## src/rtl/pipeline_hazard_ctrl_pkg.sv

```systemverilog
// Shared definitions for the RV32I hazard controller: FSM state codes,
// forwarding-select codes, the stage control bundle and the forwarding helper.
package pipe_ctrl_defs;

  typedef enum logic [1:0] {
    ST_RUN      = 2'd0,
    ST_MEM_WAIT = 2'd1,
    ST_FAULT    = 2'd2
  } state_e;

  localparam logic [1:0] FWD_RF = 2'b00;  // operand from register file
  localparam logic [1:0] FWD_M  = 2'b10;  // operand from M-stage ALU result
  localparam logic [1:0] FWD_W  = 2'b01;  // operand from W-stage result

  // Enables and clears for every pipeline register, as one bundle.
  typedef struct packed {
    logic en_f;
    logic en_d;
    logic en_e;
    logic en_m;
    logic en_w;
    logic clr_d;
    logic clr_e;
  } ctrl_t;

  localparam ctrl_t CTRL_FLOW = '{en_f: 1'b1, en_d: 1'b1, en_e: 1'b1, en_m: 1'b1,
                                  en_w: 1'b1, clr_d: 1'b0, clr_e: 1'b0};

  // Forwarding select for one E-stage source; the younger M result wins over W,
  // and x0 is never forwarded because it always reads as zero.
  function automatic logic [1:0] fwd_sel(input logic       regwrite_m,
                                         input logic [4:0] rd_m,
                                         input logic       regwrite_w,
                                         input logic [4:0] rd_w,
                                         input logic [4:0] rs);
    if (regwrite_m && (rd_m != 5'd0) && (rd_m == rs))      return FWD_M;
    else if (regwrite_w && (rd_w != 5'd0) && (rd_w == rs)) return FWD_W;
    else                                                   return FWD_RF;
  endfunction

endpackage

```

## src/rtl/pipeline_hazard_ctrl_sat_counter.sv

```systemverilog
// Saturating up-counter: increments on inc, holds at all-ones.
module sat_counter #(
  parameter int W = 16
) (
  input  logic         clk,
  input  logic         rst_n,
  input  logic         inc,
  output logic [W-1:0] cnt
);

  localparam logic [W-1:0] ONE = {{(W-1){1'b0}}, 1'b1};

  // Count events, sticking at the maximum instead of wrapping.
  always_ff @(posedge clk or negedge rst_n) begin
    if (!rst_n)                     cnt <= '0;
    else if (inc && (cnt != '1))    cnt <= cnt + ONE;
  end

endmodule

```

## src/rtl/pipeline_hazard_ctrl.sv

```systemverilog
// Hazard/sequencing controller for the 5-stage RV32I pipeline.
// Produces stage enables/clears, E-stage forwarding selects, a sticky
// data-memory timeout fault and two saturating performance counters.
module pipeline_hazard_ctrl
  import pipe_ctrl_defs::*;
#(
  parameter int CNT_W       = 16,
  parameter int MEM_TIMEOUT = 64
) (
  input  logic             clk,
  input  logic             rst_n,
  input  logic [4:0]       rs1_d,
  input  logic [4:0]       rs2_d,
  input  logic [4:0]       rs1_e,
  input  logic [4:0]       rs2_e,
  input  logic [4:0]       rd_e,
  input  logic [4:0]       rd_m,
  input  logic [4:0]       rd_w,
  input  logic             load_e,
  input  logic             regwrite_m,
  input  logic             regwrite_w,
  input  logic             pcsrc_e,
  input  logic             dmem_req_m,
  input  logic             dmem_ready,
  output logic             en_f,
  output logic             en_d,
  output logic             en_e,
  output logic             en_m,
  output logic             en_w,
  output logic             clr_d,
  output logic             clr_e,
  output logic [1:0]       fwd_a_e,
  output logic [1:0]       fwd_b_e,
  output logic             mem_fault,
  output logic [CNT_W-1:0] stall_cnt,
  output logic [CNT_W-1:0] flush_cnt
);

  localparam int WCNT_W = (MEM_TIMEOUT > 2) ? $clog2(MEM_TIMEOUT) : 1;
  localparam logic [WCNT_W-1:0] WCNT_LAST = WCNT_W'(MEM_TIMEOUT - 1);
  localparam logic [WCNT_W-1:0] WCNT_ONE  = WCNT_W'(1);

  state_e            r_state, w_state_nxt;
  logic [WCNT_W-1:0] r_wcnt,  w_wcnt_nxt;
  logic              w_lu, w_mw, w_flush;
  ctrl_t             w_ctrl;

  // Hazard detection: load-use against D sources, and an unfinished dmem access in M.
  always_comb begin
    w_lu = load_e && (rd_e != 5'd0) && ((rd_e == rs1_d) || (rd_e == rs2_d));
    w_mw = dmem_req_m && !dmem_ready;
  end

  // Forwarding selects; forced to register-file while reset is held.
  always_comb begin
    fwd_a_e = FWD_RF;
    fwd_b_e = FWD_RF;
    if (rst_n) begin
      fwd_a_e = fwd_sel(regwrite_m, rd_m, regwrite_w, rd_w, rs1_e);
      fwd_b_e = fwd_sel(regwrite_m, rd_m, regwrite_w, rd_w, rs2_e);
    end
  end

  // Priority mux FAULT > mem wait > taken branch > load-use > free flow.
  // A mem wait holds E, so any branch or load-use there is re-seen after release.
  always_comb begin
    w_ctrl  = CTRL_FLOW;
    w_flush = 1'b0;
    if (!rst_n) begin
      w_ctrl = CTRL_FLOW;
    end else if (r_state == ST_FAULT) begin
      w_ctrl = '0;
    end else if (w_mw) begin
      // W keeps moving so the instruction ahead of M retires; the datapath
      // gates W regwrite while M is held, so W sees a bubble.
      w_ctrl.en_f = 1'b0;
      w_ctrl.en_d = 1'b0;
      w_ctrl.en_e = 1'b0;
      w_ctrl.en_m = 1'b0;
    end else if (pcsrc_e) begin
      // Wrong-path instructions in D and E are squashed, which also kills
      // any load-use hazard the D instruction would have raised.
      w_ctrl.clr_d = 1'b1;
      w_ctrl.clr_e = 1'b1;
      w_flush      = 1'b1;
    end else if (w_lu) begin
      w_ctrl.en_f  = 1'b0;
      w_ctrl.en_d  = 1'b0;
      w_ctrl.clr_e = 1'b1;
    end
  end

  always_comb begin
    en_f      = w_ctrl.en_f;
    en_d      = w_ctrl.en_d;
    en_e      = w_ctrl.en_e;
    en_m      = w_ctrl.en_m;
    en_w      = w_ctrl.en_w;
    clr_d     = w_ctrl.clr_d;
    clr_e     = w_ctrl.clr_e;
    mem_fault = (r_state == ST_FAULT);
  end

  // Next state: count consecutive wait cycles; the last allowed one with the
  // access still pending trips the fault. Ready releases in the same cycle.
  always_comb begin
    w_state_nxt = r_state;
    w_wcnt_nxt  = r_wcnt;
    case (r_state)
      ST_RUN: begin
        if (w_mw) begin
          w_state_nxt = ST_MEM_WAIT;
          w_wcnt_nxt  = WCNT_ONE;
        end else begin
          w_wcnt_nxt  = '0;
        end
      end
      ST_MEM_WAIT: begin
        if (!w_mw) begin
          w_state_nxt = ST_RUN;
          w_wcnt_nxt  = '0;
        end else if (r_wcnt == WCNT_LAST) begin
          w_state_nxt = ST_FAULT;
        end else begin
          w_wcnt_nxt  = r_wcnt + WCNT_ONE;
        end
      end
      ST_FAULT: begin
        w_state_nxt = ST_FAULT;
      end
      default: begin
        w_state_nxt = ST_RUN;
        w_wcnt_nxt  = '0;
      end
    endcase
  end

  // FSM state and wait counter; reset returns to RUN from anywhere.
  always_ff @(posedge clk or negedge rst_n) begin
    if (!rst_n) begin
      r_state <= ST_RUN;
      r_wcnt  <= '0;
    end else begin
      r_state <= w_state_nxt;
      r_wcnt  <= w_wcnt_nxt;
    end
  end

  sat_counter #(.W(CNT_W)) u_stall_cnt (
    .clk   (clk),
    .rst_n (rst_n),
    .inc   (!w_ctrl.en_f),
    .cnt   (stall_cnt)
  );

  sat_counter #(.W(CNT_W)) u_flush_cnt (
    .clk   (clk),
    .rst_n (rst_n),
    .inc   (w_flush),
    .cnt   (flush_cnt)
  );

endmodule
```

## config.mk

```make
export PLATFORM = ihp-sg13g2
export DESIGN_NAME = pipeline_hazard_ctrl
export DESIGN_NICKNAME = d
export VERILOG_FILES = /design/src/rtl/pipeline_hazard_ctrl_pkg.sv /design/src/rtl/pipeline_hazard_ctrl_sat_counter.sv /design/src/rtl/pipeline_hazard_ctrl.sv
export SDC_FILE = /design/constraint.sdc
export NUM_CORES = 1
export LEC_CHECK = 0
export BUFFER_PORTS_ARGS = -buffer_cell sg13g2_buf_2
export CAP_MARGIN = 20
export CORE_MARGIN = 22
export CORE_UTILIZATION = 52
export DETAILED_ROUTE_END_ITERATION = 10
export PLACE_DENSITY = 0.9
export SLEW_MARGIN = 20
export SYNTH_ARGS = -nofsm -noshare
export SYNTH_HDL_FRONTEND = slang
export SYNTH_SLANG_ARGS = --single-unit
```

## constraint.sdc

```tcl
create_clock -name clk -period 1.5 [get_ports clk]
set_clock_uncertainty 0.1 [all_clocks]
set_input_delay 0.15 -clock clk [delete_from_list [all_inputs] [get_ports clk]]
set_output_delay 0.15 -clock clk [all_outputs]
set_load 0.02 [all_outputs]
```

## ihp-sg13g2_excerpts/config.mk

```make
# From ihp-sg13g2/config.mk (excerpt)
# The design's config.mk overrides what is set with ?=.
export DONT_USE_CELLS += \
sg13g2_lgcp_1 \
sg13g2_sighold \
sg13g2_slgcp_1 \
sg13g2_dfrbp_2
export CORE_MARGIN ?= 17.5
export PLACE_DENSITY ?= 0.65
export MIN_ROUTING_LAYER    ?= Metal2
export MAX_ROUTING_LAYER    ?= Metal5
```

## ihp-sg13g2_excerpts/tech.lef

```lef
# From ihp-sg13g2/lef/sg13g2_tech.lef (excerpt)
LAYER Metal1
  TYPE ROUTING ;
  DIRECTION HORIZONTAL ;
  PITCH 0.42 ;
  WIDTH 0.16 ;
END Metal1
LAYER Metal2
  TYPE ROUTING ;
  DIRECTION VERTICAL ;
  PITCH 0.48 ;
  WIDTH 0.20 ;
END Metal2
LAYER Metal3
  TYPE ROUTING ;
  DIRECTION HORIZONTAL ;
  PITCH 0.42 ;
  WIDTH 0.20 ;
END Metal3
LAYER Metal4
  TYPE ROUTING ;
  DIRECTION VERTICAL ;
  PITCH 0.48 ;
  WIDTH 0.20 ;
END Metal4
LAYER Metal5
  TYPE ROUTING ;
  DIRECTION HORIZONTAL ;
  PITCH 0.42 ;
  WIDTH 0.20 ;
END Metal5
# From ihp-sg13g2/lef/sg13g2_stdcell.lef (excerpt)
SITE CoreSite
  CLASS CORE ;
  SIZE 0.48 BY 3.78 ;
END CoreSite
```

## ihp-sg13g2_excerpts/setRC.tcl

```tcl
# From ihp-sg13g2/setRC.tcl (excerpt)
# Resistance in kohm and capacitance in pF, per um of wire. Final timing uses extracted values instead.
set_layer_rc -layer Metal2 -resistance 2.53519E-03 -capacitance 1.69121E-04
set_layer_rc -layer Metal3 -resistance 1.54329E-03 -capacitance 1.82832E-04
set_layer_rc -layer Metal4 -resistance 6.31424E-04 -capacitance 1.66454E-04
set_layer_rc -layer Metal5 -resistance 6.84051E-04 -capacitance 8.57431E-05
set_wire_rc -signal -resistance 2.07259E-03 -capacitance 1.73072E-04
set_wire_rc -clock -resistance 2.48603E-03 -capacitance 1.44812E-04
```

## ihp-sg13g2_excerpts/cells.lib

```liberty
/* An excerpt, not the whole library; the values are those that the flow read. Cells: for some kinds
   of gate, the type with the most total area after synthesis of the first run. It also covers part
   of the worst setup path after layout of the first run. Delay tables are given for some arcs of
   that path, cut to the rows and columns near its slews and loads. Where several tables fit an
   arc's edges, the slowest sets its delay; tables that set no delay on this path are left out.
   Further tables are examples, with their first few index points only. Other cells, attributes and
   tables are omitted. */
/* ihp-sg13g2/lib/sg13g2_stdcell_typ_1p20V_25C.lib */
library (sg13g2_stdcell_typ_1p20V_25C) {
  delay_model : table_lookup;
  capacitive_load_unit (1,pf);
  leakage_power_unit : "1pW";
  time_unit : "1ns";
  voltage_unit : "1V";
  nom_temperature : 25;
  nom_voltage : 1.2;
  operating_conditions (sg13g2_stdcell_typ_1p20V_25C) {
    process : 1;
    temperature : 25;
    voltage : 1.2;
  }
  lu_table_template (TIMING_DELAY_7x7ds1) {
    variable_1 : input_net_transition;
    variable_2 : total_output_net_capacitance;
  }
  power_lut_template (passive_POWER_7x1ds1) {
    variable_1 : input_transition_time;
  }
  cell (sg13g2_and4_1) {
    area : 14.5152;
    pin (X) {
      direction : "output";
      function : "(A*B*C*D)";
      timing () {
        related_pin : "D";
        timing_sense : positive_unate;
        timing_type : combinational;
        cell_rise (TIMING_DELAY_7x7ds1) {
          index_1 ("0.0186, 0.0966");
          index_2 ("0.001, 0.0234");
          values ( \
            "0.139669, 0.222515", \
            "0.167619, 0.250848" \
          );
        }
      }
    }
    pin (A) {
      direction : "input";
      capacitance : 0.00236977;
    }
    pin (B) {
      direction : "input";
      capacitance : 0.00249579;
    }
    pin (C) {
      direction : "input";
      capacitance : 0.00249119;
    }
    pin (D) {
      direction : "input";
      capacitance : 0.00249915;
    }
  }
  cell (sg13g2_buf_2) {
    area : 9.072;
    pin (X) {
      direction : "output";
      function : "A";
      timing () {
        related_pin : "A";
        timing_sense : positive_unate;
        timing_type : combinational;
        cell_fall (TIMING_DELAY_7x7ds1) {
          index_1 ("0.0186, 0.0966");
          index_2 ("0.001, 0.0468");
          values ( \
            "0.0610477, 0.122568", \
            "0.0973287, 0.160149" \
          );
        }
      }
    }
    pin (A) {
      direction : "input";
      capacitance : 0.00261926;
    }
  }
  cell (sg13g2_dfrbpq_1) {
    area : 48.9888;
    cell_leakage_power : 510.516;
    pin (Q) {
      direction : "output";
      function : "IQ";
      timing () {
        related_pin : "CLK";
        timing_sense : non_unate;
        timing_type : rising_edge;
        cell_rise (TIMING_DELAY_7x7ds1) {
          index_1 ("0.0186, 0.0966");
          index_2 ("0.001, 0.0234");
          values ( \
            "0.156312, 0.221556", \
            "0.193883, 0.259702" \
          );
        }
      }
    }
    pin (CLK) {
      direction : "input";
      capacitance : 0.00276968;
      internal_power () {
        rise_power (passive_POWER_7x1ds1) {
          index_1 ("0.0186, 0.0966, 0.174");
          values ( \
            "0.0110468, 0.0106605, 0.0106869" \
          );
        }
      }
    }
    pin (D) {
      direction : "input";
      capacitance : 0.00141962;
    }
    pin (RESET_B) {
      direction : "input";
      capacitance : 0.00508666;
    }
    ff (IQ,IQN) {
      clear : "RESET_B'";
      clocked_on : "CLK";
      next_state : "D";
    }
  }
  cell (sg13g2_mux2_1) {
    area : 18.144;
    pin (X) {
      direction : "output";
      function : "(!S*A0)+(S*A1)";
      timing () {
        related_pin : "S";
        timing_sense : negative_unate;
        timing_type : combinational;
        when : "(A0 * !A1)";
        cell_rise (TIMING_DELAY_7x7ds1) {
          index_1 ("0.0186, 0.0966");
          index_2 ("0.001, 0.0234");
          values ( \
            "0.115562, 0.184804", \
            "0.148863, 0.218209" \
          );
        }
      }
    }
    pin (A0) {
      direction : "input";
      capacitance : 0.00278055;
    }
    pin (A1) {
      direction : "input";
      capacitance : 0.00288461;
    }
    pin (S) {
      direction : "input";
      capacitance : 0.00505031;
    }
  }
  cell (sg13g2_nand2_1) {
    area : 7.2576;
    cell_leakage_power : 81.2456;
    pin (Y) {
      direction : "output";
      function : "!(A*B)";
      timing () {
        related_pin : "A";
        timing_sense : negative_unate;
        timing_type : combinational;
        cell_fall (TIMING_DELAY_7x7ds1) {
          index_1 ("0.0966, 0.174");
          index_2 ("0.001, 0.0234, 0.039");
          values ( \
            "0.0529312, 0.165599, 0.230177", \
            "0.0657727, 0.201198, 0.27019" \
          );
        }
      }
    }
    pin (A) {
      direction : "input";
      capacitance : 0.00288593;
    }
    pin (B) {
      direction : "input";
      capacitance : 0.00297812;
    }
  }
  cell (sg13g2_nor2_1) {
    area : 7.2576;
    cell_leakage_power : 82.9235;
    pin (Y) {
      direction : "output";
      function : "!(A+B)";
    }
    pin (A) {
      direction : "input";
      capacitance : 0.00304068;
    }
    pin (B) {
      direction : "input";
      capacitance : 0.00291906;
    }
  }
  cell (sg13g2_o21ai_1) {
    area : 9.072;
    pin (Y) {
      direction : "output";
      function : "!((A1+A2)*B1)";
      timing () {
        related_pin : "A1";
        timing_sense : negative_unate;
        timing_type : combinational;
        cell_rise (TIMING_DELAY_7x7ds1) {
          index_1 ("0.0186, 0.0966");
          index_2 ("0.001, 0.0234");
          values ( \
            "0.0668415, 0.223627", \
            "0.0953483, 0.256032" \
          );
        }
      }
    }
    pin (A1) {
      direction : "input";
      capacitance : 0.00337155;
    }
    pin (A2) {
      direction : "input";
      capacitance : 0.0033406;
    }
    pin (B1) {
      direction : "input";
      capacitance : 0.00320963;
    }
  }
  cell (sg13g2_or4_1) {
    area : 14.5152;
    pin (X) {
      direction : "output";
      function : "(A+B+C+D)";
      timing () {
        related_pin : "D";
        timing_sense : positive_unate;
        timing_type : combinational;
        cell_fall (TIMING_DELAY_7x7ds1) {
          index_1 ("0.0186, 0.0966");
          index_2 ("0.001, 0.0234, 0.039");
          values ( \
            "0.140717, 0.227439, 0.269335", \
            "0.166576, 0.253652, 0.295168" \
          );
        }
      }
    }
    pin (A) {
      direction : "input";
      capacitance : 0.00258785;
    }
    pin (B) {
      direction : "input";
      capacitance : 0.00249715;
    }
    pin (C) {
      direction : "input";
      capacitance : 0.00246439;
    }
    pin (D) {
      direction : "input";
      capacitance : 0.00238229;
    }
  }
  cell (sg13g2_xor2_1) {
    area : 14.5152;
    cell_leakage_power : 184.817;
    pin (X) {
      direction : "output";
      function : "(A^B)";
    }
    pin (A) {
      direction : "input";
      capacitance : 0.00574527;
    }
    pin (B) {
      direction : "input";
      capacitance : 0.00513561;
    }
  }
}
```

Cells and area after synthesis of the first run, for the excerpt's cell types
Instances and area
  dfrbpq_1: count 40, area 1959.6 µm²
  xor2_1: count 31, area 450.0 µm²
  nand2_1: count 20, area 145.2 µm²
  nor2_1: count 20, area 145.2 µm²
  or4_1: count 5, area 72.6 µm²
  o21ai_1: count 7, area 63.5 µm²
  and4_1: count 4, area 58.1 µm²
  mux2_1: count 2, area 36.3 µm²
  buf_2: count 1, area 9.1 µm²
  types not in the excerpt (18): count 111, area 1201.1 µm²
  all cells: count 241, area 4140.4 µm²

Slew, load and delay along the final worst setup path of the first run
With extracted wires. A load is pins plus wire; the timer also models wire resistance, so a delay can differ from the table's value at that load.
Start of the path
  path type: flip-flop to flip-flop
  launch clock arrival: 0.2220 ns
Arc by arc
  dfrbpq_1: arc CLK to Q, edge in and out rise to rise, input wire delay 0.0000 ns, slew at the input 0.0416 ns, fanout 3, load 0.0167 pF, cell delay 0.2131 ns
  and4_1: arc D to X, edge in and out rise to rise, input wire delay 0.0002 ns, slew at the input 0.0759 ns, fanout 3, load 0.0113 pF, cell delay 0.1984 ns
  nand4_1: arc C to Y, edge in and out rise to fall, input wire delay 0.0001 ns, slew at the input 0.0686 ns, fanout 1, load 0.0032 pF, cell delay 0.1135 ns
  buf_2: arc A to X, edge in and out fall to fall, input wire delay 0.0000 ns, slew at the input 0.0804 ns, fanout 4, load 0.0161 pF, cell delay 0.1102 ns
  or4_1: arc D to X, edge in and out fall to fall, input wire delay 0.0002 ns, slew at the input 0.0380 ns, fanout 1, load 0.0040 pF, cell delay 0.1589 ns
  o21ai_1: arc A1 to Y, edge in and out fall to rise, input wire delay 0.0000 ns, slew at the input 0.0445 ns, fanout 4, load 0.0142 pF, cell delay 0.1694 ns
  nand2_1: arc A to Y, edge in and out rise to fall, input wire delay 0.0001 ns, slew at the input 0.1701 ns, fanout 1, load 0.0056 pF, cell delay 0.0925 ns
  mux2_1: arc S to X, edge in and out fall to rise, input wire delay 0.0000 ns, slew at the input 0.0673 ns, fanout 1, load 0.0017 pF, cell delay 0.1385 ns
End of the path
  arrival: 1.4172 ns
  required time: 1.5088 ns
  slack: 0.0916 ns

==> results.py, run 1 <==
metrics = {
    "placement": {
        "dp_hpwl_um": 7011,
        "post-place-ws_ns": 0.03359,
        "placed_area_sq_mm": 0.004986,
        "io_buffers": 86,
        "gp_congestion": 0.5818,
    },
    "synthesis": {
        "syn_area_sq_mm": 0.004140,
        "synth_area_per_cell_sq_um": 17.18,
        "ys_types": 27,
        "synth-compound-area-share_pct": 4.381,
        "syn_nets": 284,
        "synthMuxAreaShare_pct": 0.8764,
        "synthSimpleGateAreaFrac_pct": 24.80,
        "synth_seq_cells": 40,
        "syn_inst": 241,
        "yosysSeqAreaShare_pct": 47.33,
        "synth_comb_area_leader": "simple AND/OR/NAND/NOR gates",
        "synthXorXnorAreaFrac_pct": 20.68,
        "synth_warnings": 1,
    },
    "power": {
        "intPower_mw": 2.040,
        "power_mw": 2.580,
        "p_switching_mw": 0.5400,
        "p_per_area_mw_per_mm2": 502.1,
        "combPwrFrac_pct": 17.3,
        "ir_drop_mv": 8.926,
        "leakagePower_nw": 191.4,
        "p_sw_share_pct": 20.93,
        "p_clk_share_pct": 17.2,
        "p_seq_share_pct": 65.5,
    },
    "sta": {
        "setup_viol": 0,
        "period_share_pct": 93.89,
        "relSlewSlack_pct": 89.00,
        "finalWorstPathRequiredPeriod_ns": 1.408,
        "drv_fanout": 0,
        "slew_violations": 0,
        "max_freq_ghz": 0.7100,
        "tightest_slew_ns": 0.2759,
        "hold_viol": 0,
        "worst_slack_ns": 0.09164,
    },
    "setup_path": {
        "cp-end-kind": "register",
        "cp.arrival_ns": 1.42,
        "crit_path_start": "u_stall_cnt.cnt[3]",
        "r2r_start": "u_stall_cnt.cnt[3]",
        "critPathMaxFanout": 4,
        "ff2ff_setup_slack_ns": 0.09,
        "worstSetupPathType": "register to register",
        "cp-start-kind": "register",
        "cp.required_ns": 1.51,
    },
    "finish": {
        "area_delta_synth_final_pct": 24.10,
        "diodes": 0,
        "drive_above_1_share_pct": 29.97,
        "fin_nets": 392,
        "fin_area_sq_mm": 0.005138,
    },
    "drt": {
        "metal4RoutedLength_um": 101,
        "vias": 1947,
        "vias_per_cell": 5.611,
        "drt-wirelength-per-cell_um": 24.09,
        "post-route-drc-count": 0,
        "wl_metal3_um": 3332,
        "wl_um": 8359,
        "metal2_length_um": 4925,
        "top_layer_used": "Metal4",
        "dr.pass1.iters": 4,
        "drtIter0Drc": 80,
        "ant_nets": 0,
    },
    "cts": {
        "cts_root_buf": "buf_4",
        "cts_buffer_depth": 2,
        "h-tree-depth": 3,
        "clkSlewWorstSetupHoldPaths_ns": 0.04,
        "clk_latency_ns": 0.22,
        "cts_tree": "done",
        "cts_inserted_buffers": 9,
        "cts.sinks": 40,
    },
    "flow_run": {
        "cap_violations": 0,
    },
    "grt": {
        "overflow": 0,
        "antenna_found_initial": 0,
        "grt_pass1_vias": 2040,
        "grt_max_degree": 9,
        "grt_usage_pct": 6.593,
        "grt_pass1_wl_um": 12910,
    },
    "floorplanning": {
        "die-area_sq_mm": 0.01775,
        "core_sq_mm": 0.007720,
        "tapCellCount": 0,
        "dieHeight_um": 133.2,
        "start_util_pct": 53.63,
        "pin_count": 87,
        "rows": 23,
        "fp.dieW_um": 133.2,
    },
    "status": {
        "outcome": "completed",
    },
    "hold_path": {
        "hold_path.class": "primary input to asynchronous set/reset pin",
    },
}
-- power by group through the flow --
| stage | clock (mW) | sequential [mW] | combinational [mW] |
|---|---|---|---|
| 5_1_grt | 0.497 | 1.70 | 0.487 |
| 6_report | 0.443 | 1.69 | 0.447 |
| 4_1_cts | 0.455 | 1.69 | 0.454 |
| 3_5_place_dp | 0 | 1.71 | 0.451 |
| 3_3_place_gp | 0 | 1.70 | 0.440 |
| 2_1_floorplan | 0 | 1.78 | 0.136 |
-- critical path, stage by stage (launching register included) --
cell and delay (ns):
dfrbpq_1 0.21, and4_1 0.20, nand4_1 0.11, buf_2 0.11, or4_1 0.16, o21ai_1 0.17, nand2_1 0.09, mux2_1 0.14
-- area by class of cell --
class | count | area [sq um]
sequential | 40 | 1963
inverter | 9 | 48.99
multi-input combinational | 188 | 2101
clock buffer | 9 | 130.6
timing repair buffer | 101 | 894.5
fill | 389 | 2582
-- stage by stage --
stage | cells | utilization, % | hold slack, ns | TNS (ns)
final | 347 | 66.56 | 0.05526 | 0
after global routing | 347 | 66.56 | 0.03710 | -0.001143
after CTS | 345 | 66.27 | 0.04714 | 0
after detailed placement | 336 | 64.58 | 0.1826 | 0
after global placement | 336 | 64.58 | 0.1784 | 0
after floorplan | 241 | - | 0.1470 | 0
-- routing by layer --
metal	vias to the layer above	track usage [%]
Metal1	1066	-
Metal2	858	18.28
Metal3	23	9.240
Metal4	0	0
Metal5	-	0
-- synthesized netlist by cell type --
master | instances | area (sq um)
or4_1 | 5 | 72.58
nor2b_1 | 3 | 27.22
nor3_1 | 1 | 9.072
xnor2_1 | 28 | 406.4
nor2_1 | 20 | 145.2
buf_2 | 1 | 9.072
nor4_1 | 7 | 76.20
nand3b_1 | 2 | 25.40
and2_1 | 10 | 90.72
nand2b_1 | 7 | 63.50
and4_2 | 1 | 16.33
nand3_1 | 13 | 117.9
a22oi_1 | 1 | 10.85
nor3_2 | 2 | 32.66
a21o_1 | 2 | 25.40
o21ai_1 | 7 | 63.50
and4_1 | 4 | 58.06
buf_1 | 3 | 21.77
xor2_1 | 31 | 450.0
or2_2 | 1 | 10.89
mux2_1 | 2 | 36.29
and3_1 | 3 | 38.10
nand4_1 | 9 | 97.98
nand2_1 | 20 | 145.2
inv_1 | 9 | 48.99
a21oi_1 | 9 | 81.65
dfrbpq_1 | 40 | 1960
-- flip-flops by register name (all words and copies together), names as in the netlist --
register         cells
r_wcnt               6
u_stall_cnt.cnt     16
r_state              2
u_flush_cnt.cnt     16
-- cell families (layout without fill, tap and decap cells) --
family                 count (synthesis)  count (layout)
XOR/XNOR                              59              59
multiplexers                           2               2
AO/OA/AOI/OAI                         19              19
buffers and inverters                 13             119
flip-flops                            40              40
AND/OR/NAND/NOR                      108             108
-- final timing paths --
kind                            depth (start not counted)                  end
worst max register to register                          7  u_stall_cnt.cnt[14]
worst max-delay path                                    7  u_stall_cnt.cnt[14]
min in group clk                                        4           r_state[0]
worst min-delay path                                    1  u_stall_cnt.cnt[11]
max in group asynchronous                               5   u_flush_cnt.cnt[4]
worst min register to register                          1   u_flush_cnt.cnt[9]
-- placed cells by master (no fill, tap or decap), drive strengths merged, types with 10 or more instances in the layout --
| cell type | Yosys | routed |
|---|---|---|
| buf | 4 | 110 |
| xnor2 | 28 | 28 |
| xor2 | 31 | 31 |
| and2 | 10 | 10 |
| nor2 | 20 | 20 |
| nand2 | 20 | 20 |
| nand3 | 13 | 13 |
| dfrbpq | 40 | 40 |
-- timing repair --
| item | in CTS | in global routing |
|---|---|---|
| hold buffers | 0 | 0 |
| endpoints found under the setup margin | 0 | 16 |
| setup buffers | 0 | 2 |
| gates resized for setup | 0 | 3 |
(Power assumes the default switching activity.)
==> inputs of run 2 (changes only) <==
--- a/config.mk
+++ b/config.mk
@@ -17 +17,2 @@
 export SYNTH_SLANG_ARGS = --single-unit
+export TNS_END_PERCENT = 50
==> constraint.sdc (replaced) <==
create_clock -name clk -period 1.5 [get_ports clk]
set_clock_uncertainty 0.1 [all_clocks]
set_input_delay 0.075 -clock clk [delete_from_list [all_inputs] [get_ports clk]]
set_output_delay 0.075 -clock clk [all_outputs]
set_load 0.02 [all_outputs]
==> run 2 against run 1 <==
  * Sequential power about the same
  * Global-route usage increased by 0.11 points
  * Hold slack got worse by 0.014 ns
  * Maximum frequency decreased by 0.93%
  * Utilization increased by 0.35 points
  * Critical endpoint is now u_flush_cnt.cnt[13]
==> results.py, run 2 (synthesis results as in run 1) <==
metrics = {
    "floorplanning": {
        "start_util_pct": 53.63,
        "pin_count": 87,
        "rows": 23,
        "tapCellCount": 0,
        "dieHeight_um": 133.2,
        "fp.dieW_um": 133.2,
        "core_sq_mm": 0.007720,
        "die-area_sq_mm": 0.01775,
    },
    "finish": {
        "final_cell_mix": "buf_2, dfrbpq_1, xor2_1",
        "largest_registers": "u_flush_cnt.cnt (16), u_stall_cnt.cnt (16), r_wcnt (6)",
        "fin_nets": 395,
        "diodes": 0,
        "layout_commonest_cell": "buf_2",
        "area_delta_synth_final_pct": 24.76,
        "drive_above_1_share_pct": 29.14,
    },
    "placement": {
        "dp_hpwl_um": 6909,
        "io_buffers": 86,
        "gp_congestion": 0.5832,
    },
    "setup_path": {
        "worstSetupPathType": "register to register",
        "cp-start-kind": "register",
        "cp.arrival_ns": 1.42,
        "ff2ff_setup_slack_ns": 0.08,
        "path_buf_inv": 0,
        "cp.required_ns": 1.50,
        "cp-end-kind": "register",
        "critical_path.slowest_cell": "or4_1",
        "crit_family": "simple AND/OR/NAND/NOR gates",
        "critPathMaxFanout": 5,
        "path_cells": "nand4_1, or4_1, nor3_2, and3_1, mux2_1",
        "slowest_delay_ns": 0.28,
    },
    "grt": {
        "grt_max_degree": 9,
        "grt_pass1_wl_um": 13130,
        "overflow": 0,
        "grt_usage_pct": 6.702,
        "grt_pass1_vias": 2036,
        "antenna_found_initial": 0,
    },
    "cts": {
        "cts.sinks": 40,
        "h-tree-depth": 3,
        "clkSlewWorstSetupHoldPaths_ns": 0.04,
        "cts_tree": "done",
        "cts_buffer_depth": 2,
        "cts_root_buf": "buf_4",
        "cts_inserted_buffers": 9,
        "clk_latency_ns": 0.22,
    },
    "drt": {
        "drtIter0Drc": 119,
        "metal2_length_um": 4822,
        "post-route-drc-count": 0,
        "ant_nets": 0,
        "dr.pass1.iters": 4,
        "vias": 2023,
        "wl_um": 8590,
        "metal4RoutedLength_um": 335,
        "drt-wirelength-per-cell_um": 24.54,
        "wl_metal3_um": 3393,
        "vias_per_cell": 5.780,
    },
    "flow_run": {
        "cap_violations": 0,
    },
    "sta": {
        "whs_ns": 0.04078,
        "relSlewSlack_pct": 88.43,
        "period_share_pct": 94.78,
        "max_freq_ghz": 0.7034,
        "slew_violations": 0,
        "hold_viol": 0,
        "drv_fanout": 0,
        "finalWorstPathRequiredPeriod_ns": 1.422,
        "finalSetupTns_ns": 0,
        "tightest_slew_ns": 0.2902,
        "rsz0062_at_grt": "true",
        "setup_viol": 0,
    },
    "status": {
        "outcome": "completed",
    },
    "power": {
        "p_per_area_mw_per_mm2": 498.2,
        "leakagePower_nw": 189.9,
        "ir_drop_mv": 2.734,
    },
    "hold_path": {
        "hold_path.class": "primary input to register",
    },
}
[run 2: changes by cell type in the layout (fill, tap and decap cells not counted), sizes merged]
cell | previous run | this run
buf | 110 | 112
dlygate4sd3 | 0 | 1
[run 2: repair_timing]
| action | 4_1_cts | 5_1_grt |
|---|---|---|
| resized for setup | 0 | 2 |
| setup buffers | 0 | 3 |
| hold buffers | 1 | 0 |
| hold endpoints to repair | 1 | 0 |
| endpoints found under the setup margin | 0 | 15 |
[run 2: worst min-delay path, delay by kind of cell]
| kind | cells | cell delay [ns] |
|---|---|---|
| and+or+nand+nor | 2 | 0.16 |
| buffers and inverters | 1 | 0.06 |
| AOI/OAI and AO/OA | 1 | 0.03 |
[run 2: cell type report]
type / instances / area [sq um]
Clock buffer: 9 / 130.6
Fill cell: 382 / 2555
Inverter: 9 / 48.99
Multi-Input combinational cell: 188 / 2101
Sequential cell: 40 / 1960
Timing Repair Buffer: 104 / 925.3
[run 2: power by group]
part | internal (mW) | total (mW) | switching, mW
sequential | 1.62 | 1.69 | 0.0722
clock | 0.220 | 0.442 | 0.222
combinational | 0.202 | 0.441 | 0.239
total | 2.04 | 2.57 | 0.534
[run 2: path summary, 6_finish.rpt]
check                                    from             endpoint  cells after the start
setup reg to reg           u_flush_cnt.cnt[0]  u_flush_cnt.cnt[13]                      5
setup / recovery           u_flush_cnt.cnt[0]  u_flush_cnt.cnt[13]                      5
max in group asynchronous               rst_n   u_flush_cnt.cnt[2]                      4
hold reg to reg            u_flush_cnt.cnt[9]   u_flush_cnt.cnt[9]                      1
hold / removal                     dmem_req_m           r_state[0]                      4
min in group asynchronous               rst_n  u_stall_cnt.cnt[10]                      2
[run 2: per-layer routing]
metal	global-route usage [%]	up-vias	part of all wire, %
Metal1	-	1069	-
Metal2	17.93	893	56
Metal3	9.461	57	39
Metal4	0.5547	4	3.9
Metal5	0	-	0.44
[run 2: per-stage QoR]
stage | total power [mW] | utilization [%] | std cells | setup slack, ns | cell area [sq um]
2_1_floorplan | 1.920 | - | 241 | 0.09108 | 4140
3_3_place_gp | 2.142 | 64.65 | 337 | 0.09823 | 4991
3_5_place_dp | 2.153 | 64.65 | 337 | 0.05174 | 4991
4_1_cts | 2.598 | 66.56 | 347 | 0.02834 | 5138
5_1_grt | 2.678 | 66.91 | 350 | -0.03385 | 5166
6_report | 2.573 | 66.91 | 350 | 0.07835 | 5166
